The PDK used here is ASAP7 with modified .lib files: the timing, capacitance and power values were changed, while the .lef, .gds and wire RC files are unchanged. All results below are for the modified .lib, and differ from what the original PDK gives.

<file path="config.mk">
export PLATFORM = asap7
export DESIGN_NAME = apb_param_regfile_slave
export DESIGN_NICKNAME = d
export VERILOG_FILES = /design/src/rtl/apb_param_regfile_slave.sv
export SDC_FILE = /design/constraint.sdc
export NUM_CORES = 1
export LEC_CHECK = 0
export BUFFER_PORTS_ARGS = -buffer_cell BUFx4_ASAP7_75t_R
export CAP_MARGIN = 15
export CORE_ASPECT_RATIO = 0.8
export CORE_MARGIN = 1.5
export CORE_UTILIZATION = 56
export CORNER = TC
export CTS_CLUSTER_SIZE = 28
export DETAILED_ROUTE_END_ITERATION = 8
export GPL_TIMING_DRIVEN = 0
export PLACE_DENSITY = 0.75
export SLEW_MARGIN = 20
export SYNTH_ARGS = -nofsm -noshare
export SYNTH_HDL_FRONTEND = slang
export SYNTH_SLANG_ARGS = --single-unit
export TC_NLDM_LIB_FILES = /design/modified/asap7sc7p5t_AO_RVT_TT_nldm_211120.lib /design/modified/asap7sc7p5t_INVBUF_RVT_TT_nldm_220122.lib /design/modified/asap7sc7p5t_OA_RVT_TT_nldm_211120.lib /design/modified/asap7sc7p5t_SIMPLE_RVT_TT_nldm_211120.lib /design/modified/asap7sc7p5t_SEQ_RVT_TT_nldm_220123.lib
</file>
<file path="constraint.sdc">
# times in ps, capacitances in fF
create_clock -name PCLK -period 2540 [get_ports PCLK]
set_clock_uncertainty 5 [all_clocks]
set_input_delay 127 -clock PCLK [delete_from_list [all_inputs] [get_ports PCLK]]
set_output_delay 127 -clock PCLK [all_outputs]
set_load 5 [all_outputs]
</file>
<file path="src/rtl/apb_param_regfile_slave.sv">
// APB4 completer over a parametrised register file with wait states, byte strobes,
// read-only masking and PSLVERR. Optional PPROT privilege check: APB_PPROT_CHECK_EN.
module apb_param_regfile_slave #(
    parameter int unsigned         DATA_W      = 32,
    parameter int unsigned         ADDR_W      = 8,
    parameter int unsigned         NUM_REGS    = 16,
    parameter int unsigned         WAIT_STATES = 0,
    parameter logic [NUM_REGS-1:0] RO_MASK     = '0,
    parameter logic [DATA_W-1:0]   RESET_VAL   = '0
) (
    input  logic                PCLK,
    input  logic                PRESET,
    input  logic                PSELx,
    input  logic                PENABLE,
    input  logic                PWRITE,
    input  logic [ADDR_W-1:0]   PADDR,
    input  logic [DATA_W-1:0]   PWDATA,
    input  logic [DATA_W/8-1:0] PSTRB,
    input  logic [2:0]          PPROT,
    output logic [DATA_W-1:0]   PRDATA,
    output logic                PREADY,
    output logic                PSLVERR
);

    localparam int unsigned STRB_W = DATA_W / 8;
    localparam int unsigned LSB    = $clog2(STRB_W);
    localparam int unsigned IDX_W  = ADDR_W - LSB;

    typedef enum logic {StIdle, StAccess} state_e;

    state_e              state_q, state_d;
    logic [3:0]          wait_cnt_q, wait_cnt_d;
    logic [ADDR_W-1:0]   addr_q, addr_d;
    logic                write_q, write_d;
    logic [DATA_W-1:0]   wdata_q, wdata_d;
    logic [STRB_W-1:0]   strb_q, strb_d;
    logic [DATA_W-1:0]   regs_q [NUM_REGS];
    logic [DATA_W-1:0]   regs_d [NUM_REGS];

`ifdef APB_PPROT_CHECK_EN
    logic priv_q, priv_d;
    logic unused_prot_hi;
    assign unused_prot_hi = ^PPROT[2:1];
`else
    logic unused_pprot;
    assign unused_pprot = ^PPROT;
`endif

    logic [IDX_W-1:0]  idx;
    logic              idx_oob, misaligned, ro_hit, err, ready;
    logic [DATA_W-1:0] rd_sel;

    assign idx = addr_q[ADDR_W-1:LSB];

    always_comb begin
        idx_oob    = (32'(idx) >= NUM_REGS);
        misaligned = |addr_q[LSB-1:0];
        ro_hit     = 1'b0;
        rd_sel     = '0;
        for (int unsigned i = 0; i < NUM_REGS; i++) begin
            if (32'(idx) == i) begin
                ro_hit = RO_MASK[i];
                rd_sel = regs_q[i];
            end
        end
        err = idx_oob | misaligned | (write_q & ro_hit);
`ifdef APB_PPROT_CHECK_EN
        // Unprivileged access to any writable register is refused; RO reads stay legal.
        err = err | (~priv_q & ~ro_hit);
`endif
    end

    assign ready   = (state_q == StAccess) & PSELx & PENABLE & (wait_cnt_q == 4'(WAIT_STATES));
    assign PREADY  = ready;
    assign PSLVERR = ready & err;
    assign PRDATA  = (ready & ~err & ~write_q) ? rd_sel : '0;

    always_comb begin
        state_d    = state_q;
        wait_cnt_d = wait_cnt_q;
        addr_d     = addr_q;
        write_d    = write_q;
        wdata_d    = wdata_q;
        strb_d     = strb_q;
`ifdef APB_PPROT_CHECK_EN
        priv_d     = priv_q;
`endif
        unique case (state_q)
            StIdle: begin
                if (PSELx && !PENABLE) begin
                    state_d    = StAccess;
                    wait_cnt_d = '0;
                    addr_d     = PADDR;
                    write_d    = PWRITE;
                    wdata_d    = PWDATA;
                    strb_d     = PSTRB;
`ifdef APB_PPROT_CHECK_EN
                    priv_d     = PPROT[0];
`endif
                end
            end
            StAccess: begin
                if (!PSELx) begin
                    state_d = StIdle;
                end else if (!PENABLE) begin
                    wait_cnt_d = '0;
                    addr_d     = PADDR;
                    write_d    = PWRITE;
                    wdata_d    = PWDATA;
                    strb_d     = PSTRB;
`ifdef APB_PPROT_CHECK_EN
                    priv_d     = PPROT[0];
`endif
                end else if (ready) begin
                    state_d    = StIdle;
                    wait_cnt_d = '0;
                end else begin
                    wait_cnt_d = wait_cnt_q + 4'd1;
                end
            end
            default: state_d = StIdle;
        endcase
    end

    always_comb begin
        for (int unsigned i = 0; i < NUM_REGS; i++) begin
            regs_d[i] = regs_q[i];
        end
        if (ready && !err && write_q) begin
            for (int unsigned i = 0; i < NUM_REGS; i++) begin
                if (32'(idx) == i) begin
                    for (int unsigned b = 0; b < STRB_W; b++) begin
                        if (strb_q[b]) begin
                            regs_d[i][8*b +: 8] = wdata_q[8*b +: 8];
                        end
                    end
                end
            end
        end
    end

    always_ff @(posedge PCLK or posedge PRESET) begin
        if (PRESET) begin
            state_q    <= StIdle;
            wait_cnt_q <= '0;
            addr_q     <= '0;
            write_q    <= 1'b0;
            wdata_q    <= '0;
            strb_q     <= '0;
`ifdef APB_PPROT_CHECK_EN
            priv_q     <= 1'b0;
`endif
            for (int unsigned i = 0; i < NUM_REGS; i++) begin
                regs_q[i] <= RESET_VAL;
            end
        end else begin
            state_q    <= state_d;
            wait_cnt_q <= wait_cnt_d;
            addr_q     <= addr_d;
            write_q    <= write_d;
            wdata_q    <= wdata_d;
            strb_q     <= strb_d;
`ifdef APB_PPROT_CHECK_EN
            priv_q     <= priv_d;
`endif
            for (int unsigned i = 0; i < NUM_REGS; i++) begin
                regs_q[i] <= regs_d[i];
            end
        end
    end

endmodule

</file>
<file path="asap7_excerpts/config.mk">
# Excerpt of asap7/config.mk
# A value set with ?= is a default, which the design's own settings replace.
export DONT_USE_CELLS          = *x1p*_ASAP7* *xp*_ASAP7*
export DONT_USE_CELLS          += SDF* ICG*
export PLACE_DENSITY ?= 0.60
export MIN_ROUTING_LAYER       ?= M2
export MIN_CLK_ROUTING_LAYER   ?= M4
export MAX_ROUTING_LAYER       ?= M7
</file>
<file path="asap7_excerpts/tech.lef">
# Excerpt of asap7/lef/asap7_tech_1x_201209.lef
LAYER M2
  TYPE ROUTING ;
  DIRECTION HORIZONTAL ;
  WIDTH 0.018 ;
  PITCH 0.045 0.036 ;
END M2
LAYER M3
  TYPE ROUTING ;
  DIRECTION VERTICAL ;
  PITCH 0.036 ;
  WIDTH 0.018 ;
END M3
LAYER M4
  TYPE ROUTING ;
  DIRECTION HORIZONTAL ;
  PITCH 0.048 ;
  WIDTH 0.024 ;
END M4
LAYER M5
  TYPE ROUTING ;
  DIRECTION VERTICAL ;
  PITCH 0.048 ;
  WIDTH 0.024 ;
END M5
LAYER M6
  TYPE ROUTING ;
  DIRECTION HORIZONTAL ;
  PITCH 0.064 ;
  WIDTH 0.032 ;
END M6
LAYER M7
  TYPE ROUTING ;
  DIRECTION VERTICAL ;
  PITCH 0.064 ;
  WIDTH 0.032 ;
  TYPE ROUTING ;
  DIRECTION VERTICAL ;
END M7
# Excerpt of asap7/lef/asap7sc7p5t_28_R_1x_220121a.lef
SITE asap7sc7p5t
  CLASS CORE ;
  SIZE 0.054 BY 0.270 ;
END asap7sc7p5t
</file>
<file path="asap7_excerpts/setRC.tcl">
# Excerpt of asap7/setRC.tcl
# Resistance in kohm and capacitance in fF, per um of wire. Final timing uses extracted values instead.
set_layer_rc -layer M2 -resistance 4.62311E-02 -capacitance 1.84542E-01
set_layer_rc -layer M3 -resistance 3.63251E-02 -capacitance 1.53955E-01
set_layer_rc -layer M4 -resistance 2.03083E-02 -capacitance 1.89434E-01
set_layer_rc -layer M5 -resistance 1.93005E-02 -capacitance 1.71593E-01
set_layer_rc -layer M6 -resistance 1.18619E-02 -capacitance 1.76146E-01
set_layer_rc -layer M7 -resistance 1.25311E-02 -capacitance 1.47030E-01
set_wire_rc -signal -resistance 3.23151E-02 -capacitance 1.73323E-01
set_wire_rc -clock -resistance 5.13971E-02 -capacitance 1.44549E-01
</file>
<file path="asap7_excerpts/modified/cells.lib">
/* modified .lib: these are not the original PDK's values */
/* An excerpt, not the whole library; the values are the modified ones that the flow read. Cells:
   for some kinds of gate, the type with the most total area after synthesis of run 1. Some cells of
   the worst setup path after layout of run 1 are included. Some of that path's arcs have their
   delay table, with only the index points near the path's slews and loads. The other tables are
   samples, cut to their first index points. All files have the units and conditions of the first.
   Other cells, attributes and tables are omitted. */
/* /design/modified/asap7sc7p5t_AO_RVT_TT_nldm_211120.lib (modified) */
library (asap7sc7p5t_AO_RVT_TT_nldm_211120) {
  delay_model : table_lookup;
  capacitive_load_unit (1,ff);
  leakage_power_unit : "1pW";
  time_unit : "1ps";
  voltage_unit : "1V";
  nom_voltage : 0.7;
  lu_table_template (delay_template_7x7_x1) {
    variable_1 : input_net_transition;
    variable_2 : total_output_net_capacitance;
  }
  power_lut_template (power_template_7x7_x1) {
    variable_1 : input_transition_time;
    variable_2 : total_output_net_capacitance;
  }
  cell (AOI21x1_ASAP7_75t_R) {
    area : 0.11664;
    leakage_power () {
      value : 123.15;
    }
    pin (Y) {
      direction : output;
      function : "(!A1 * !B) + (!A2 * !B)";
      timing () {
        related_pin : "A1";
        timing_sense : negative_unate;
        timing_type : combinational;
        cell_rise (delay_template_7x7_x1) {
          index_1 ("20, 40");
          index_2 ("0.72, 1.44");
          values ( \
            "14.1092, 17.6442", \
            "17.4063, 21.6105" \
          );
        }
      }
      internal_power () {
        related_pin : "B";
        when : "(!A1 * !A2)";
        rise_power (power_template_7x7_x1) {
          index_1 ("5, 10, 20");
          index_2 ("0.36, 0.72, 1.44");
          values ( \
            "0.228291, 0.231844, 0.236178", \
            "0.223121, 0.227539, 0.231536", \
            "0.222885, 0.22283, 0.224217" \
          );
        }
      }
    }
    pin (A1) {
      direction : input;
      capacitance : 1.09027;
    }
    pin (A2) {
      direction : input;
      capacitance : 0.944023;
    }
    pin (B) {
      direction : input;
      capacitance : 1.11168;
    }
  }
}
/* /design/modified/asap7sc7p5t_INVBUF_RVT_TT_nldm_220122.lib (modified) */
library (asap7sc7p5t_INVBUF_RVT_TT_nldm_211120) {
  lu_table_template (delay_template_7x7_x1) {
    variable_1 : input_net_transition;
    variable_2 : total_output_net_capacitance;
  }
  cell (BUFx2_ASAP7_75t_R) {
    area : 0.0729;
    leakage_power () {
      value : 103.684;
    }
    pin (Y) {
      direction : output;
      function : "A";
    }
    pin (A) {
      direction : input;
      capacitance : 0.496879;
    }
  }
  cell (BUFx3_ASAP7_75t_R) {
    area : 0.08748;
    pin (Y) {
      direction : output;
      function : "A";
      timing () {
        related_pin : "A";
        timing_sense : positive_unate;
        timing_type : combinational;
        cell_fall (delay_template_7x7_x1) {
          index_1 ("40, 80");
          index_2 ("5.76, 11.52");
          values ( \
            "59.1988, 70.7183", \
            "74.6361, 86.5497" \
          );
        }
      }
    }
    pin (A) {
      direction : input;
      capacitance : 0.585519;
    }
  }
  cell (INVx1_ASAP7_75t_R) {
    area : 0.04374;
    leakage_power () {
      value : 50.1356;
    }
    pin (Y) {
      direction : output;
      function : "!A";
      timing () {
        related_pin : "A";
        timing_sense : negative_unate;
        timing_type : combinational;
        cell_fall (delay_template_7x7_x1) {
          index_1 ("20, 40");
          index_2 ("1.44, 2.88, 5.76");
          values ( \
            "18.3228, 25.2103, 37.9449", \
            "24.417, 33.679, 48.0171" \
          );
        }
      }
    }
    pin (A) {
      direction : input;
      capacitance : 0.68812;
    }
  }
}
/* /design/modified/asap7sc7p5t_OA_RVT_TT_nldm_211120.lib (modified) */
library (asap7sc7p5t_OA_RVT_TT_nldm_211120) {
  lu_table_template (delay_template_7x7_x1) {
    variable_1 : input_net_transition;
    variable_2 : total_output_net_capacitance;
  }
  cell (OA211x2_ASAP7_75t_R) {
    area : 0.11664;
    pin (Y) {
      direction : output;
      function : "(A1 * B * C) + (A2 * B * C)";
      timing () {
        related_pin : "A2";
        timing_sense : positive_unate;
        timing_type : combinational;
        cell_fall (delay_template_7x7_x1) {
          index_1 ("20, 40, 80");
          index_2 ("1.44, 2.88, 5.76");
          values ( \
            "55.8379, 62.0064, 71.9174", \
            "66.2282, 72.3204, 82.2356", \
            "83.1388, 89.5431, 99.735" \
          );
        }
      }
    }
    pin (A1) {
      direction : input;
      capacitance : 0.512497;
    }
    pin (A2) {
      direction : input;
      capacitance : 0.542753;
    }
    pin (B) {
      direction : input;
      capacitance : 0.413503;
    }
    pin (C) {
      direction : input;
      capacitance : 0.424677;
    }
  }
  cell (OA21x2_ASAP7_75t_R) {
    area : 0.10206;
    leakage_power () {
      value : 158.262;
    }
    pin (Y) {
      direction : output;
      function : "(A1 * B) + (A2 * B)";
    }
    pin (A1) {
      direction : input;
      capacitance : 0.582418;
    }
    pin (A2) {
      direction : input;
      capacitance : 0.614136;
    }
    pin (B) {
      direction : input;
      capacitance : 0.601287;
    }
  }
}
/* /design/modified/asap7sc7p5t_SIMPLE_RVT_TT_nldm_211120.lib (modified) */
library (asap7sc7p5t_SIMPLE_RVT_TT_nldm_211120) {
  lu_table_template (delay_template_7x7_x1) {
    variable_1 : input_net_transition;
    variable_2 : total_output_net_capacitance;
  }
  power_lut_template (power_template_7x7_x1) {
    variable_1 : input_transition_time;
    variable_2 : total_output_net_capacitance;
  }
  cell (AND2x2_ASAP7_75t_R) {
    area : 0.08748;
    leakage_power () {
      value : 110.842;
    }
    pin (Y) {
      direction : output;
      function : "(A * B)";
      timing () {
        related_pin : "A";
        timing_sense : positive_unate;
        timing_type : combinational;
        cell_rise (delay_template_7x7_x1) {
          index_1 ("5, 10");
          index_2 ("1.44, 2.88, 5.76");
          values ( \
            "22.5648, 26.7258, 33.955", \
            "23.9714, 28.1198, 35.3769" \
          );
        }
      }
      internal_power () {
        related_pin : "B";
        rise_power (power_template_7x7_x1) {
          index_1 ("5, 10, 20");
          index_2 ("1.44, 2.88, 5.76");
          values ( \
            "0.119066, 0.124456, 0.129976", \
            "0.116766, 0.122097, 0.127743", \
            "0.112624, 0.115718, 0.120642" \
          );
        }
      }
    }
    pin (A) {
      direction : input;
      capacitance : 0.41566;
    }
    pin (B) {
      direction : input;
      capacitance : 0.452637;
    }
  }
  cell (NAND2x1_ASAP7_75t_R) {
    area : 0.08748;
    leakage_power () {
      value : 77.5502;
    }
    pin (Y) {
      direction : output;
      function : "(!A) + (!B)";
      timing () {
        related_pin : "A";
        timing_sense : negative_unate;
        timing_type : combinational;
        cell_rise (delay_template_7x7_x1) {
          index_1 ("5, 10, 20");
          index_2 ("0.72, 1.44");
          values ( \
            "13.1789, 16.9435", \
            "15.3575, 19.2456", \
            "20.0034, 23.8182" \
          );
        }
      }
    }
    pin (A) {
      direction : input;
      capacitance : 0.782245;
    }
    pin (B) {
      direction : input;
      capacitance : 0.782361;
    }
  }
  cell (NOR2x1_ASAP7_75t_R) {
    area : 0.08748;
    leakage_power () {
      value : 77.9597;
    }
    pin (Y) {
      direction : output;
      function : "(!A * !B)";
      timing () {
        related_pin : "A";
        timing_sense : negative_unate;
        timing_type : combinational;
        cell_rise (delay_template_7x7_x1) {
          index_1 ("5, 10, 20");
          index_2 ("0.72, 1.44");
          values ( \
            "14.3391, 18.6737", \
            "16.6621, 21.031", \
            "20.3504, 25.2119" \
          );
        }
      }
    }
    pin (A) {
      direction : input;
      capacitance : 1.13154;
    }
    pin (B) {
      direction : input;
      capacitance : 1.14941;
    }
  }
  cell (OR4x1_ASAP7_75t_R) {
    area : 0.10206;
    leakage_power () {
      value : 78.1677;
    }
    pin (Y) {
      direction : output;
      function : "(A) + (B) + (C) + (D)";
    }
    pin (A) {
      direction : input;
      capacitance : 0.47694;
    }
    pin (B) {
      direction : input;
      capacitance : 0.441484;
    }
    pin (C) {
      direction : input;
      capacitance : 0.438222;
    }
    pin (D) {
      direction : input;
      capacitance : 0.453786;
    }
  }
  cell (OR5x1_ASAP7_75t_R) {
    area : 0.11664;
    pin (Y) {
      direction : output;
      function : "(A) + (B) + (C) + (D) + (E)";
      timing () {
        related_pin : "E";
        timing_sense : positive_unate;
        timing_type : combinational;
        cell_fall (delay_template_7x7_x1) {
          index_1 ("20, 40, 80");
          index_2 ("1.44, 2.88");
          values ( \
            "60.882, 69.2539", \
            "64.613, 72.973", \
            "70.2839, 78.7606" \
          );
        }
      }
    }
    pin (A) {
      direction : input;
      capacitance : 0.413329;
    }
    pin (B) {
      direction : input;
      capacitance : 0.375734;
    }
    pin (C) {
      direction : input;
      capacitance : 0.374405;
    }
    pin (D) {
      direction : input;
      capacitance : 0.374909;
    }
    pin (E) {
      direction : input;
      capacitance : 0.404755;
    }
  }
  cell (TIEHIx1_ASAP7_75t_R) {
    area : 0.04374;
    leakage_power () {
      value : 0.850528;
    }
    pin (H) {
      direction : output;
      function : "1";
    }
  }
  cell (XOR2x2_ASAP7_75t_R) {
    area : 0.16038;
    leakage_power () {
      value : 203.401;
    }
    pin (Y) {
      direction : output;
      function : "(A * !B) + (!A * B)";
      timing () {
        related_pin : "A";
        timing_sense : positive_unate;
        timing_type : combinational;
        when : "!B";
        cell_rise (delay_template_7x7_x1) {
          index_1 ("5, 10");
          index_2 ("1.44, 2.88, 5.76");
          values ( \
            "43.003, 50.2961, 62.7953", \
            "45.255, 52.5431, 65.0421" \
          );
        }
      }
    }
    pin (A) {
      direction : input;
      capacitance : 0.893212;
    }
    pin (B) {
      direction : input;
      capacitance : 0.94287;
    }
  }
}
/* /design/modified/asap7sc7p5t_SEQ_RVT_TT_nldm_220123.lib (modified) */
library (asap7sc7p5t_SEQ_RVT_TT_nldm_220123) {
  lu_table_template (delay_template_7x7) {
    variable_1 : input_net_transition;
    variable_2 : total_output_net_capacitance;
  }
  power_lut_template (passive_power_template_7x1) {
    variable_1 : input_transition_time;
  }
  cell (DFFASRHQNx1_ASAP7_75t_R) {
    area : 0.37908;
    leakage_power () {
      value : 207.76;
    }
    pin (QN) {
      direction : output;
      function : "IQN";
      timing () {
        related_pin : "CLK";
        timing_sense : non_unate;
        timing_type : rising_edge;
        cell_rise (delay_template_7x7) {
          index_1 ("20, 40");
          index_2 ("0.72, 1.44, 2.88");
          values ( \
            "71.0213, 77.5761, 88.3183", \
            "78.051, 84.5857, 95.3417" \
          );
        }
      }
    }
    pin (CLK) {
      direction : input;
      capacitance : 0.402722;
      internal_power () {
        when : "(!D * !RESETN * !SETN * !QN)";
        rise_power (passive_power_template_7x1) {
          index_1 ("5, 10");
          values ( \
            "0.216281, 0.213927" \
          );
        }
      }
    }
    pin (D) {
      direction : input;
      capacitance : 0.488661;
    }
    pin (RESETN) {
      direction : input;
      capacitance : 0.643617;
    }
    pin (SETN) {
      direction : input;
      capacitance : 0.939122;
    }
    ff (IQN,IQNN) {
      clear : "!SETN";
      clocked_on : "CLK";
      next_state : "!D";
      preset : "!RESETN";
    }
  }
}
</file>
Results with the modified .lib:
* Yosys cells after proc, flatten, opt, wreduce, memory -nomap -nowiden
Cells that the tools add are included.
** Operators by class
- Add/subtract/negate cells :: 1
- $mul :: 0
- Divide/modulo/power cells :: 0
- Magnitude comparators :: 1
- Eq/ne operators :: 18
- Shifts and indexed selects :: 0
- Muxes and demuxes :: 43
- Bitwise logic cells :: 10
- Reduce and logical (&&, ||, !) cells :: 74
** Operator list (number)
- $mux W32 :: 20
- $reduce_and A3 Y1 :: 65
- $pmux W32 S2 :: 1
- $eq A6 B4 Y1 const B :: 8
- $mux W4 :: 7
- $eq A6 B3 Y1 const B :: 4
- $mux W8 :: 3
- $pmux W4 S2 :: 2
- $pmux W8 S2 :: 1
- $eq A6 B2 Y1 const B :: 2
- $mux W1 :: 7
- $and A1 B1 Y1 :: 6
- $eq A6 B1 Y1 const B :: 1
- $ge A6 B5 Y1 const B :: 1
- $logic_not A6 Y1 :: 1
- $ne A2 B2 Y1 const B :: 3
- $add A4 B1 Y4 const B :: 1
- $logic_not A4 Y1 :: 1
- $pmux W1 S2 :: 2
- $logic_and A1 B1 Y1 :: 3
- $not A1 Y1 :: 3
- $logic_not A1 Y1 :: 2
- $reduce_and A2 Y1 :: 1
- $reduce_or A2 Y1 :: 1
- $or A1 B1 Y1 :: 1
** Word-level totals
- Register bits :: 562
- Bits in latches :: 0
- RAM bits :: 0
- ROM bits :: 0
- Bits of input ports :: 52
- Output and inout port bits :: 34
- Logic and storage cells :: 217
- Memories :: 0

* Depth between registers and ports, before layout
Gate-level depths: netlist of run 1.
- Word-level depth :: 18
- Gate-level depth with buffers :: 9
- Gate-level depth less buffers :: 7

* Worst setup path after synthesis of run 1
Ideal clock, no wire load.
- Kind :: reg-to-output
- Start :: register addr_q[4]
- End :: output port PRDATA[22]
- Arrival :: 471.8 ps
- Required time :: 2408.0 ps
- Setup slack :: 1936.2 ps
- Cell stages (with the launch flop) :: 8
- Buffers on the path :: 2
- Path through :: DFFASRHQNx1 > BUFx3 > OR5x1 > BUFx3 > OA221x2 > OA211x2 > OR4x1 > AOI21x1
** On the way
- Longest elaborated chain between the ends :: 18
- Elaborated cells between the ends (all ways) :: 38
- Classes of those cells :: order compare (1); eq/ne (15); mux (17); bitwise (4); reduce/logical (1)
** Ends and longest elaborated chain
- from (decl) :: RTL line 33 : logic [ADDR_W-1:0] addr_q, addr_d;
- from (signal assigned) :: RTL line 159 : addr_q <= addr_d;
- $logic_not A6 Y1 :: RTL line 61 : if (32'(idx) == i) begin
- $mux W32 (16 in series) :: RTL line 61
- $mux W32 (*) :: RTL line 76 : assign PRDATA = (ready & ~err & ~write_q) ? rd_sel : '0;
- to (decl) :: RTL line 20 : output logic [DATA_W-1:0] PRDATA,
Mark *: on every way between the ends. The rest lies on a longest branch, timed or not.

* Worst setup path after layout of run 1
- Start :: register addr_q[7]
- End :: output port PRDATA[24]
The elaborated chain is that of the path after synthesis.

* Use of the excerpt's cells after synthesis of run 1
** Instances and area
- DFFASRHQNx1 :: number 562, area of all instances 213.043 µm²
- AOI21x1 :: number 544, area of all instances 63.452 µm²
- AND2x2 :: number 383, area of all instances 33.505 µm²
- BUFx2 :: number 210, area of all instances 15.309 µm²
- OA21x2 :: number 148, area of all instances 15.105 µm²
- NAND2x1 :: number 108, area of all instances 9.448 µm²
- OR4x1 :: number 54, area of all instances 5.511 µm²
- OA211x2 :: number 42, area of all instances 4.899 µm²
- OR5x1 :: number 10, area of all instances 1.166 µm²
- INVx1 :: number 19, area of all instances 0.831 µm²
- BUFx3 :: number 9, area of all instances 0.787 µm²
- NOR2x1 :: number 7, area of all instances 0.612 µm²
- XOR2x2 :: number 1, area of all instances 0.160 µm²
- TIEHIx1 :: number 1, area of all instances 0.044 µm²
- other types (19) :: number 553, area of all instances 61.440 µm²
- all cells :: number 2651, area of all instances 425.313 µm²

* Cell delays on the worst setup path of the routed design of run 1
Extracted parasitics: loads include the wires, and delays are computed at the effective capacitance, not at the whole load.
** Launch
- Kind :: reg-to-output
- Clock arrival at the launching flip-flop :: 188.9 ps
** Arc by arc
- DFFASRHQNx1 :: pins CLK -> QN, edges rise -> rise, wire delay to the input 0.0 ps, input transition 29.9 ps, output load 2.18 fF, arc delay 86.5 ps
- BUFx6f :: pins A -> Y, edges rise -> rise, wire delay to the input 0.2 ps, input transition 42.1 ps, output load 9.40 fF, arc delay 51.2 ps
- INVx1 :: pins A -> Y, edges rise -> fall, wire delay to the input 0.6 ps, input transition 34.1 ps, output load 4.67 fF, arc delay 39.3 ps
- OR4x1 :: pins A -> Y, edges fall -> fall, wire delay to the input 1.0 ps, input transition 54.0 ps, output load 7.67 fF, arc delay 81.1 ps
- BUFx3 :: pins A -> Y, edges fall -> fall, wire delay to the input 3.6 ps, input transition 75.5 ps, output load 9.26 fF, arc delay 79.5 ps
- BUFx2 :: pins A -> Y, edges fall -> fall, wire delay to the input 0.3 ps, input transition 48.9 ps, output load 10.62 fF, arc delay 83.1 ps
- OA211x2 :: pins A2 -> Y, edges fall -> fall, wire delay to the input 3.0 ps, input transition 74.8 ps, output load 1.53 fF, arc delay 81.3 ps
- OR5x1 :: pins E -> Y, edges fall -> fall, wire delay to the input 0.3 ps, input transition 24.7 ps, output load 2.79 fF, arc delay 69.3 ps
- AOI21x1 :: pins A1 -> Y, edges fall -> rise, wire delay to the input 0.7 ps, input transition 37.2 ps, output load 1.19 fF, arc delay 19.6 ps
- BUFx4 :: pins A -> Y, edges rise -> rise, wire delay to the input 0.2 ps, input transition 22.4 ps, output load 5.18 fF, arc delay 56.2 ps
** End of the path
- Arrival :: 846.6 ps
- Required time :: 2408.0 ps
- Setup slack :: 1561.4 ps

Results with the modified .lib:
==> impl_metrics.toml, run 1 <==
[outcome]
outcome = "finished clean"

[die]
die-area_um2 = 935
die_w_um = 33.8
num_rows = 90
io_pins = 86
core_area_um2 = 748
die_h_um = 27.6
start_util_pct = 56.9

[synth]
synthArstFlopShare_pct = 100
ys_seq_area_share_pct = 50.1
syn_area_um2 = 425
netlist-cell-type-count = 33
yosysWarnings = 1
syn-mean-instance-area_um2 = 0.160
synth_seq_cells = 562
synth-main-ff-cell = "DFFASRHQNx1"
syn_inst = 2651

[critical_path]
criticalPathCategory = "reg2out"
worst-endpoint-required_ps = 2408
path_delay_family = "buffers and inverters"
worst_setup_path_end_kind = "primary output"
arrival_ps = 847
r2r-start = "addr_q[5]$_DFFE_PP0P_"
crit_buf_inv = 5
ff2ff_path_depth = 8
r2r_setup_slack_ps = 1935
cp_slowest_cell = "DFFASRHQNx1"
cp_max_fo = 10
crit_chain = "BUFx6f > INVx1 > OR4x1 > BUFx3 > BUFx2 > OA211x2 > OR5x1 > AOI21x1 > BUFx4"
crit_start = "addr_q[7]$_DFFE_PP0P_"
worst_setup_path_start_kind = "flip-flop"
critPathMaxStageDelay_ps = 86
r2r-end = "regs_q[217]$_DFFE_PP0P_"

[timing]
setup_viol = 0
fmax_mhz = 1020
tns_ps = 0
rsz0062_at_grt = "no"
max-slew-margin-rel_pct = 52.1
hold_viol_final = 0
min_period_ps = 979
worst_slew_pin_slew_ps = 153
drv_slew = 0
finalCritPeriodShare_pct = 38.5

[clock_tree]
clk_pin_slew_worst_paths_ps = 30
h-tree-depth = 1
cts_sinks = 562
clockRootBuffer = "BUFx8"
ctsResizeCount = 0
clk_path_buf_depth = 3
cts_buffers = 30
cts_tree = "built"
postCtsSetupBuffers = 0
clk_latency_ps = 191

[detailed_routing]
drt_first_pass_iters = 4
drcViolationCount = 0
route.m3.wl_um = 5370
vias = 31900
viasPerCell = 8.77
wl_m4_um = 2110
drt_wl_total_um = 11600
m2_length_um = 3840
drtIter0Drc = 926
routedWlPerCell_um = 3.17
antenna_left = 0

[final_layout]
area_growth_pct = 14.2
drive_gt1_share_pct = 32.9
nNetsFinal = 3443
multi_input_area_um2 = 194
ff_latch_area_um2 = 213
filler_cell_count = 3726
diodes = 0
final_cell_mix = "DFFASRHQNx1 (562), TIEHIx1 (562), AOI21x1 (544)"

[global_route]
grt_pass1_vias = 27100
grt_start_max_net_pins = 42
track_usage_pct = 14.4
grt_overflow_total = 0
grt_first_pass_wirelength_um = 16800

[min_path]
hold_depth = 4
hp-class = "in2reg"
min-delay-start = "PSELx"
hold_end = "state_q$_DFF_PP0_"

[power_and_ir_drop]
ir_drop_v = 0.000695
power_w = 0.000411
power_density_nw_per_um2 = 846
p_leak_nw = 359

[place]
gp_congestion = 0.667
io_buffers = 81
dp_hpwl_um = 9270

[flow_run]
drv_cap = 0
-- report_power, final --
group / leakage [nW] / switching, W / internal (W) / total (W)
registers: 83.2 / 0.00000108 / 0.000182 / 0.000183
clock network: 14.3 / 0.0000839 / 0.0000814 / 0.000165
logic: 261 / 0.0000424 / 0.0000197 / 0.0000624
-- worst max-delay path by stage --
stage | to | cells past startpoint | slack, ps
after global routing | PRDATA[23] | 9 | 1542
after CTS | PRDATA[23] | 9 | 1566
final | PRDATA[24] | 9 | 1561
after floorplan | addr_q[0]$_DFFE_PP0P_ | 1 | 551
after global placement | regs_q[380]$_DFFE_PP0P_ | 2 | -28
after detailed placement | PRDATA[23] | 9 | 1772
-- cell usage after synthesis (2+ instances only) --
master / n / area [µm²]
AND2x2: 383 / 33.5
DFFASRHQNx1: 562 / 213
AND4x1: 31 / 3.16
BUFx3: 9 / 0.787
AND3x1: 228 / 19.9
BUFx6f: 5 / 0.729
NAND3x1: 2 / 0.321
AO21x1: 85 / 7.44
AOI21x1: 544 / 63.5
OR3x1: 25 / 2.19
BUFx2: 210 / 15.3
AND5x1: 4 / 0.467
AO22x1: 17 / 2.23
OR4x1: 54 / 5.51
BUFx4f: 2 / 0.233
OA21x2: 148 / 15.1
OA211x2: 42 / 4.90
NOR2x1: 7 / 0.612
OR2x2: 6 / 0.525
OA22x2: 57 / 8.31
AO221x1: 32 / 4.67
OA222x2: 38 / 6.65
NAND2x1: 108 / 9.45
INVx1: 19 / 0.831
OA221x2: 16 / 3.73
OR5x1: 10 / 1.17
-- layout make-up --
| type | count | area share [%] |
|---|---|---|
| tie cells | 562 | 5.06 |
| well taps | 226 | 1.36 |
| plain buffers | 227 | 3.56 |
| inverters | 20 | 0.195 |
| clock inverters | 9 | 0.129 |
| clock buffers | 46 | 2.42 |
| flip-flops and latches | 562 | 43.8 |
| repair buffers | 147 | 3.51 |
| multi-input cells | 1841 | 39.9 |
-- state kept, by name, summed over array words and instances, names as in the netlist --
| register | count |
|---|---|
| write_q | 1 |
| regs_q | 512 |
| strb_q | 4 |
| wdata_q | 32 |
| state_q | 1 |
| addr_q | 8 |
| wait_cnt_q | 4 |
-- cell families (layout without fill, tap and decap cells) --
| logic type | count (synthesis) | after routing | share of synthesized area, % |
|---|---|---|---|
| AO/OA/AOI/OAI | 980 | 980 | 27.4 |
| AND/OR/NAND/NOR | 860 | 860 | 18.1 |
| flip-flops | 562 | 562 | 50.1 |
| buffers and inverters | 247 | 449 | 4.29 |
| other | 1 | 562 | 0.0103 |
| XOR/XNOR | 1 | 1 | 0.0377 |
-- routing by layer --
layer	track usage, %	share of wire (%)	vias to the layer above
M2	36.2	33	18100
M3	27.9	46	3180
M5	1.75	2.0	0
M4	5.07	18	208
M7	0	0	-
M1	-	-	10400
M6	0	0	0
-- worst register-to-register path: cells and delay by family (launching register included) --
kind	cells	stage delay, ps
buffers and inverters	3	198
AOI/OAI and AO/OA	1	14
DFF	1	89
and+or+nand+nor	4	275
-- what timing repair did --
item                                    CTS  global route
hold buffers                             50             0
endpoints found under the setup margin    0             0
hold endpoints to repair                 78             0
-- per-stage QoR --
stage / setup WS (ps) / hold WS, ps / util, % / area (µm²) / std cells
floorplan: 551 / 61.5 / - / 450 / 3212
global placement: -28.2 / 63.6 / 62.1 / 465 / 3519
detailed placement: 1772 / 64.2 / 62.8 / 470 / 3535
CTS: 1566 / 1.26 / 65.0 / 486 / 3640
global route: 1542 / 3.49 / 65.0 / 486 / 3640
finish: 1561 / 12.8 / 65.0 / 486 / 3640
Power figures use the tool's default switching activity.
==> run 2: changes to the inputs <==
--- a/config.mk
+++ b/config.mk
@@ -14,7 +14,7 @@
 export CTS_CLUSTER_SIZE = 28
 export DETAILED_ROUTE_END_ITERATION = 8
 export GPL_TIMING_DRIVEN = 0
-export PLACE_DENSITY = 0.75
+export PLACE_DENSITY = 0.78
 export SLEW_MARGIN = 20
 export SYNTH_ARGS = -nofsm -noshare
 export SYNTH_HDL_FRONTEND = slang
==> constraint.sdc (replaced) <==
# times in ps, capacitances in fF
create_clock -name PCLK -period 820 [get_ports PCLK]
set_clock_uncertainty 5 [all_clocks]
set_input_delay 41 -clock PCLK [delete_from_list [all_inputs] [get_ports PCLK]]
set_output_delay 41 -clock PCLK [all_outputs]
set_load 5 [all_outputs]
Results with the modified .lib:
==> impl_metrics.toml, run 2 (same netlist as run 1, synthesis figures left out) <==
[outcome]
outcome = "finished clean"

[global_route]
grt_pass1_vias = 27800
track_usage_pct = 14.7
grt_start_max_net_pins = 92
grt_first_pass_wirelength_um = 17200
grt_overflow_total = 0

[place]
gp_congestion = 0.694
io_buffers = 81
dp_slack_ps = 130
dp_hpwl_um = 9020

[critical_path]
cp_slowest_cell = "DFFASRHQNx1"
crit_chain = "BUFx6f > NAND2x2 > OR4x1 > BUFx6f > BUFx12f > OA211x2 > OA211x2 > OR5x1 > AOI21x1 > BUFx6f"
path_delay_family = "buffers and inverters"
crit_top_cell = "BUFx6f"
critPathMaxStageDelay_ps = 88
arrival_ps = 766
worst_setup_path_start_kind = "flip-flop"
crit_buf_inv = 4
worst_setup_path_end_kind = "primary output"
criticalPathCategory = "reg2out"
worst-endpoint-required_ps = 774
cp_max_fo = 10

[timing]
tns_ps = 0
setup_viol = 0
setup_ws_ps = 7.67
fmax_mhz = 1230
max-slew-margin-rel_pct = 32.3
whs_ps = 24.2
finalCritPeriodShare_pct = 99.1
hold_viol_final = 0
min_period_ps = 812
worst_slew_pin_slew_ps = 217
drv_slew = 0
rsz0062_at_grt = "yes"

[detailed_routing]
drt_first_pass_iters = 4
drtIter0Drc = 986
drt_wl_total_um = 11800
antenna_left = 0
drcViolationCount = 0
vias = 32900
routedWlPerCell_um = 3.11
viasPerCell = 8.66

[min_path]
hp-class = "in2reg"

[final_layout]
drive_gt1_share_pct = 36.1
diodes = 0
area_growth_pct = 17.0
largest_reg_flops = 512
filler_cell_count = 3412
top_register = "regs_q"
top_regs = "regs_q (512), wdata_q (32), addr_q (8)"
final_cell_mix = "DFFASRHQNx1 (562), TIEHIx1 (562), AOI21x1 (544)"
nNetsFinal = 3598

[power_and_ir_drop]
power_w = 0.00129
ir_drop_v = 0.00240
p_leak_nw = 371
power_density_nw_per_um2 = 2590

[die]
die-area_um2 = 935
io_pins = 86
core_area_um2 = 748
die_h_um = 27.6
die_w_um = 33.8
num_rows = 90
start_util_pct = 56.9

[clock_tree]
clk_pin_slew_worst_paths_ps = 30
cts_tree = "built"
cts_sinks = 562
clk_path_buf_depth = 3
cts_buffers = 30
h-tree-depth = 1
clk_latency_ps = 190
clockRootBuffer = "BUFx8"

[flow_run]
drv_cap = 0
run 2: final timing paths:
path                                          from                       to  slack [ps]  cells after the start
max                          addr_q[6]$_DFFE_PP0P_                PRDATA[0]           8                     10
min                                     PWDATA[26]  wdata_q[26]$_DFFE_PP0P_          24                      6
max reg2reg                  addr_q[6]$_DFFE_PP0P_  regs_q[295]$_DFFE_PP0P_         194                      9
min reg2reg                regs_q[233]$_DFFE_PP0P_  regs_q[233]$_DFFE_PP0P_          63                      1
max in group asynchronous                   PRESET  regs_q[120]$_DFFE_PP0P_         407                      8
min in group asynchronous                   PRESET  regs_q[398]$_DFFE_PP0P_          25                      6
run 2: where the power goes:
group | switching (W) | total [W] | leakage, nW | internal (W)
clock | 0.000257 | 0.000510 | 14.3 | 0.000253
combinational | 0.000137 | 0.000209 | 273 | 0.0000719
sequential | 0.00000349 | 0.000568 | 83.2 | 0.000564
total | 0.000398 | 0.00129 | 371 | 0.000889
run 2: area by class of cell:
cell class	instances	area, µm²	area share (%)
clock buffer	46	11.8	2.36
inverter	20	1.08	0.217
sequential	562	213	42.8
tie	562	24.6	4.94
tap	226	6.59	1.32
multi-input combinational	1841	194	39.0
buffer	226	18.1	3.64
timing repair buffer	303	27.8	5.59
clock inverter	9	0.598	0.120
run 2: repair_timing:
action | in CTS | in global routing
gates cloned | 5 | 0
hold endpoints to repair | 224 | 0
resized for setup | 42 | 25
pin swaps | 2 | 4
setup endpoints to repair | 32 | 32
setup buffers | 7 | 9
hold buffers | 194 | 0
run 2: layer usage:
metal  GRT usage [%]  wire length [µm]  part of all wire [%]  vias to the layer above
M1                 -                 -                     -                    10700
M2              36.1              3660                    31                    18300
M3              29.0              5610                    48                     3542
M4              5.38              2250                    19                      256
M5              1.97               272                   2.3                       10
M6                 0                11                 0.093                        0
M7                 0                 0                     0                        -
run 2: metrics by stage:
stage                     utilization [%]  area, µm²  instances
after global placement               62.1        465       3519
after CTS                            66.4        496       3786
final                                66.6        498       3795
after floorplan                         -        450       3212
after global routing                 66.6        498       3795
after detailed placement             62.6        468       3526
run 2: worst reg2reg max path: stages (launching register included):
cell and delay (ps):
DFFASRHQNx1 88, BUFx6f 48, BUFx3 37, AND4x1 54, AND5x1 96, AND2x2 57
BUFx2 75, BUFx2 88, AND3x1 46, AOI21x1 12
==> run 3: changes to the inputs <==
--- a/config.mk
+++ b/config.mk
@@ -11,10 +11,10 @@
 export CORE_MARGIN = 1.5
 export CORE_UTILIZATION = 56
 export CORNER = TC
-export CTS_CLUSTER_SIZE = 28
+export CTS_CLUSTER_SIZE = 24
 export DETAILED_ROUTE_END_ITERATION = 8
 export GPL_TIMING_DRIVEN = 0
-export PLACE_DENSITY = 0.78
+export PLACE_DENSITY = 0.82
 export SLEW_MARGIN = 20
 export SYNTH_ARGS = -nofsm -noshare
 export SYNTH_HDL_FRONTEND = slang
Results with the modified .lib:
==> impl_metrics.toml, run 3 (same netlist as run 1, synthesis figures left out) <==
[min_path]
hold_depth = 5
hp-class = "in2reg"
hold_end = "addr_q[3]$_DFFE_PP0P_"
min-delay-start = "PADDR[3]"

[critical_path]
critPathMaxStageDelay_ps = 103
r2r-end = "regs_q[311]$_DFFE_PP0P_"
worst-endpoint-required_ps = 774
crit_chain = "BUFx6f > BUFx3 > NOR2x1 > NAND2x1 > BUFx2 > OA222x2 > OR4x1 > AND4x1 > AOI21x1 > BUFx4"
worst_setup_path_start_kind = "flip-flop"
criticalPathCategory = "reg2out"
r2r-start = "addr_q[6]$_DFFE_PP0P_"
cp_slowest_cell = "DFFASRHQNx1"
path_delay_family = "buffers and inverters"
arrival_ps = 767
r2r_setup_slack_ps = 193
worst_setup_path_end_kind = "primary output"
cp_max_fo = 10
crit_buf_inv = 4
ff2ff_path_depth = 9

[detailed_routing]
routedWlPerCell_um = 3.10
antenna_left = 0
drt_first_pass_iters = 4
vias = 32800
viasPerCell = 8.65
drt_wl_total_um = 11800
drtIter0Drc = 976
drcViolationCount = 0

[power_and_ir_drop]
power_density_nw_per_um2 = 2600
pwr-share-seq_pct = 43.9
switchingPower_w = 0.000397
p_sw_share_pct = 30.7
p_int_w = 0.000896
pwr-share-clk_pct = 40.0
power_frac_comb_pct = 16.1
ir_drop_v = 0.00214
p_leak_nw = 370

[outcome]
outcome = "finished clean"

[timing]
hold_viol_final = 0
setup_viol = 0
rsz0062_at_grt = "yes"
max-slew-margin-rel_pct = 27.6
min_period_ps = 813
setup_ws_ps = 7.10
worst_slew_pin_slew_ps = 232
drv_slew = 0
finalCritPeriodShare_pct = 99.1
tns_ps = 0
fmax_mhz = 1230

[global_route]
grt_overflow_total = 0
grt_pass1_vias = 28200
grt_start_max_net_pins = 101
grt_first_pass_wirelength_um = 17200
track_usage_pct = 14.7

[final_layout]
ff_latch_area_um2 = 213
filler_cell_count = 3353
design_area_um2 = 498
final_cell_mix = "DFFASRHQNx1 (562), TIEHIx1 (562), AOI21x1 (544)"
top_register = "regs_q"
final_cells = 3793
diodes = 0
multi_input_area_um2 = 194
largest_reg_flops = 512
nNetsFinal = 3597
top_regs = "regs_q (512), wdata_q (32), addr_q (8)"
area_growth_pct = 17.0
drive_gt1_share_pct = 36.0
finish.utilization_pct = 66.5

[clock_tree]
clk_pin_slew_worst_paths_ps = 30
clk_latency_ps = 189
h-tree-depth = 1
clockRootBuffer = "BUFx8"
cts_buffers = 30
clk_path_buf_depth = 3
cts_tree = "built"
cts_sinks = 562

[die]
core_area_um2 = 748
die_w_um = 33.8
io_pins = 86
die_h_um = 27.6
start_util_pct = 56.9
die-area_um2 = 935
num_rows = 90

[place]
dp_hpwl_um = 8950
gp_congestion = 0.748
dp.cells = 3525
io_buffers = 81
dp_slack_ps = 137
placed_cell_area_um2 = 467

[flow_run]
drv_cap = 0
[run 3: changes by cell type in the layout (fill, tap and decap cells not counted), sizes merged]
cell and change:
BUF -1, INV -1
[run 3: how the worst max path moves through the flow]
| stage | from | end | slack, ps | cells past startpoint |
|---|---|---|---|---|
| 6_report | addr_q[4]$_DFFE_PP0P_ | PRDATA[17] | 7 | 10 |
| 4_1_cts | addr_q[4]$_DFFE_PP0P_ | PRDATA[9] | -2 | 8 |
| 5_1_grt | addr_q[4]$_DFFE_PP0P_ | PRDATA[22] | -5 | 9 |
| 2_1_floorplan | PRESET | addr_q[0]$_DFFE_PP0P_ | 166 | 1 |
| 3_5_place_dp | addr_q[4]$_DFFE_PP0P_ | PRDATA[22] | 137 | 9 |
| 3_3_place_gp | PRESET | wdata_q[26]$_DFFE_PP0P_ | -134 | 2 |
[run 3: power by group through the flow]
| stage | combinational, W | clock [W] | sequential [W] |
|---|---|---|---|
| floorplan | 0.000134 | 0 | 0.000597 |
| global placement | 0.000172 | 0 | 0.000602 |
| detailed placement | 0.000177 | 0 | 0.000587 |
| CTS | 0.000197 | 0.000514 | 0.000568 |
| global route | 0.000214 | 0.000537 | 0.000568 |
| finish | 0.000208 | 0.000518 | 0.000569 |
[run 3: per-layer routing]
metal	GRT usage [%]	wire (µm)	vias to the layer above
M1	-	-	10700
M2	35.7	3550	18200
M3	29.4	5640	3615
M4	5.22	2320	261
M5	1.72	248	14
M6	0	7	2
M7	0	4	-
[run 3: worst min-delay path, delay by kind of cell]
family | cells | cell delay [ps]
buffers and inverters | 4 | 141
AO/OA/AOI/OAI | 1 | 38
[run 3: repair_timing]
action | CTS | global route
pin swaps | 2 | 1
setup buffers | 10 | 6
hold buffers | 193 | 0
gates cloned | 5 | 0
endpoints found under the hold margin | 343 | 0
setup endpoints to repair | 32 | 26
[run 3: per-stage QoR]
step	hold WS, ps	power (W)
detailed placement	64.5	0.000765
floorplan	55.8	0.000731
global placement	63.6	0.000774
finish	9.67	0.00129
CTS	0.951	0.00128
global route	1.11	0.00132
[run 3: cell type report]
type	count	share of cell area [%]
repair buffers	301	5.48
clock inverters	8	0.111
flip-flops and latches	562	42.8
multi-input cells	1841	39.0
inverters	20	0.214
plain buffers	227	3.66
well taps	226	1.32
clock buffers	46	2.43
tie cells	562	4.94
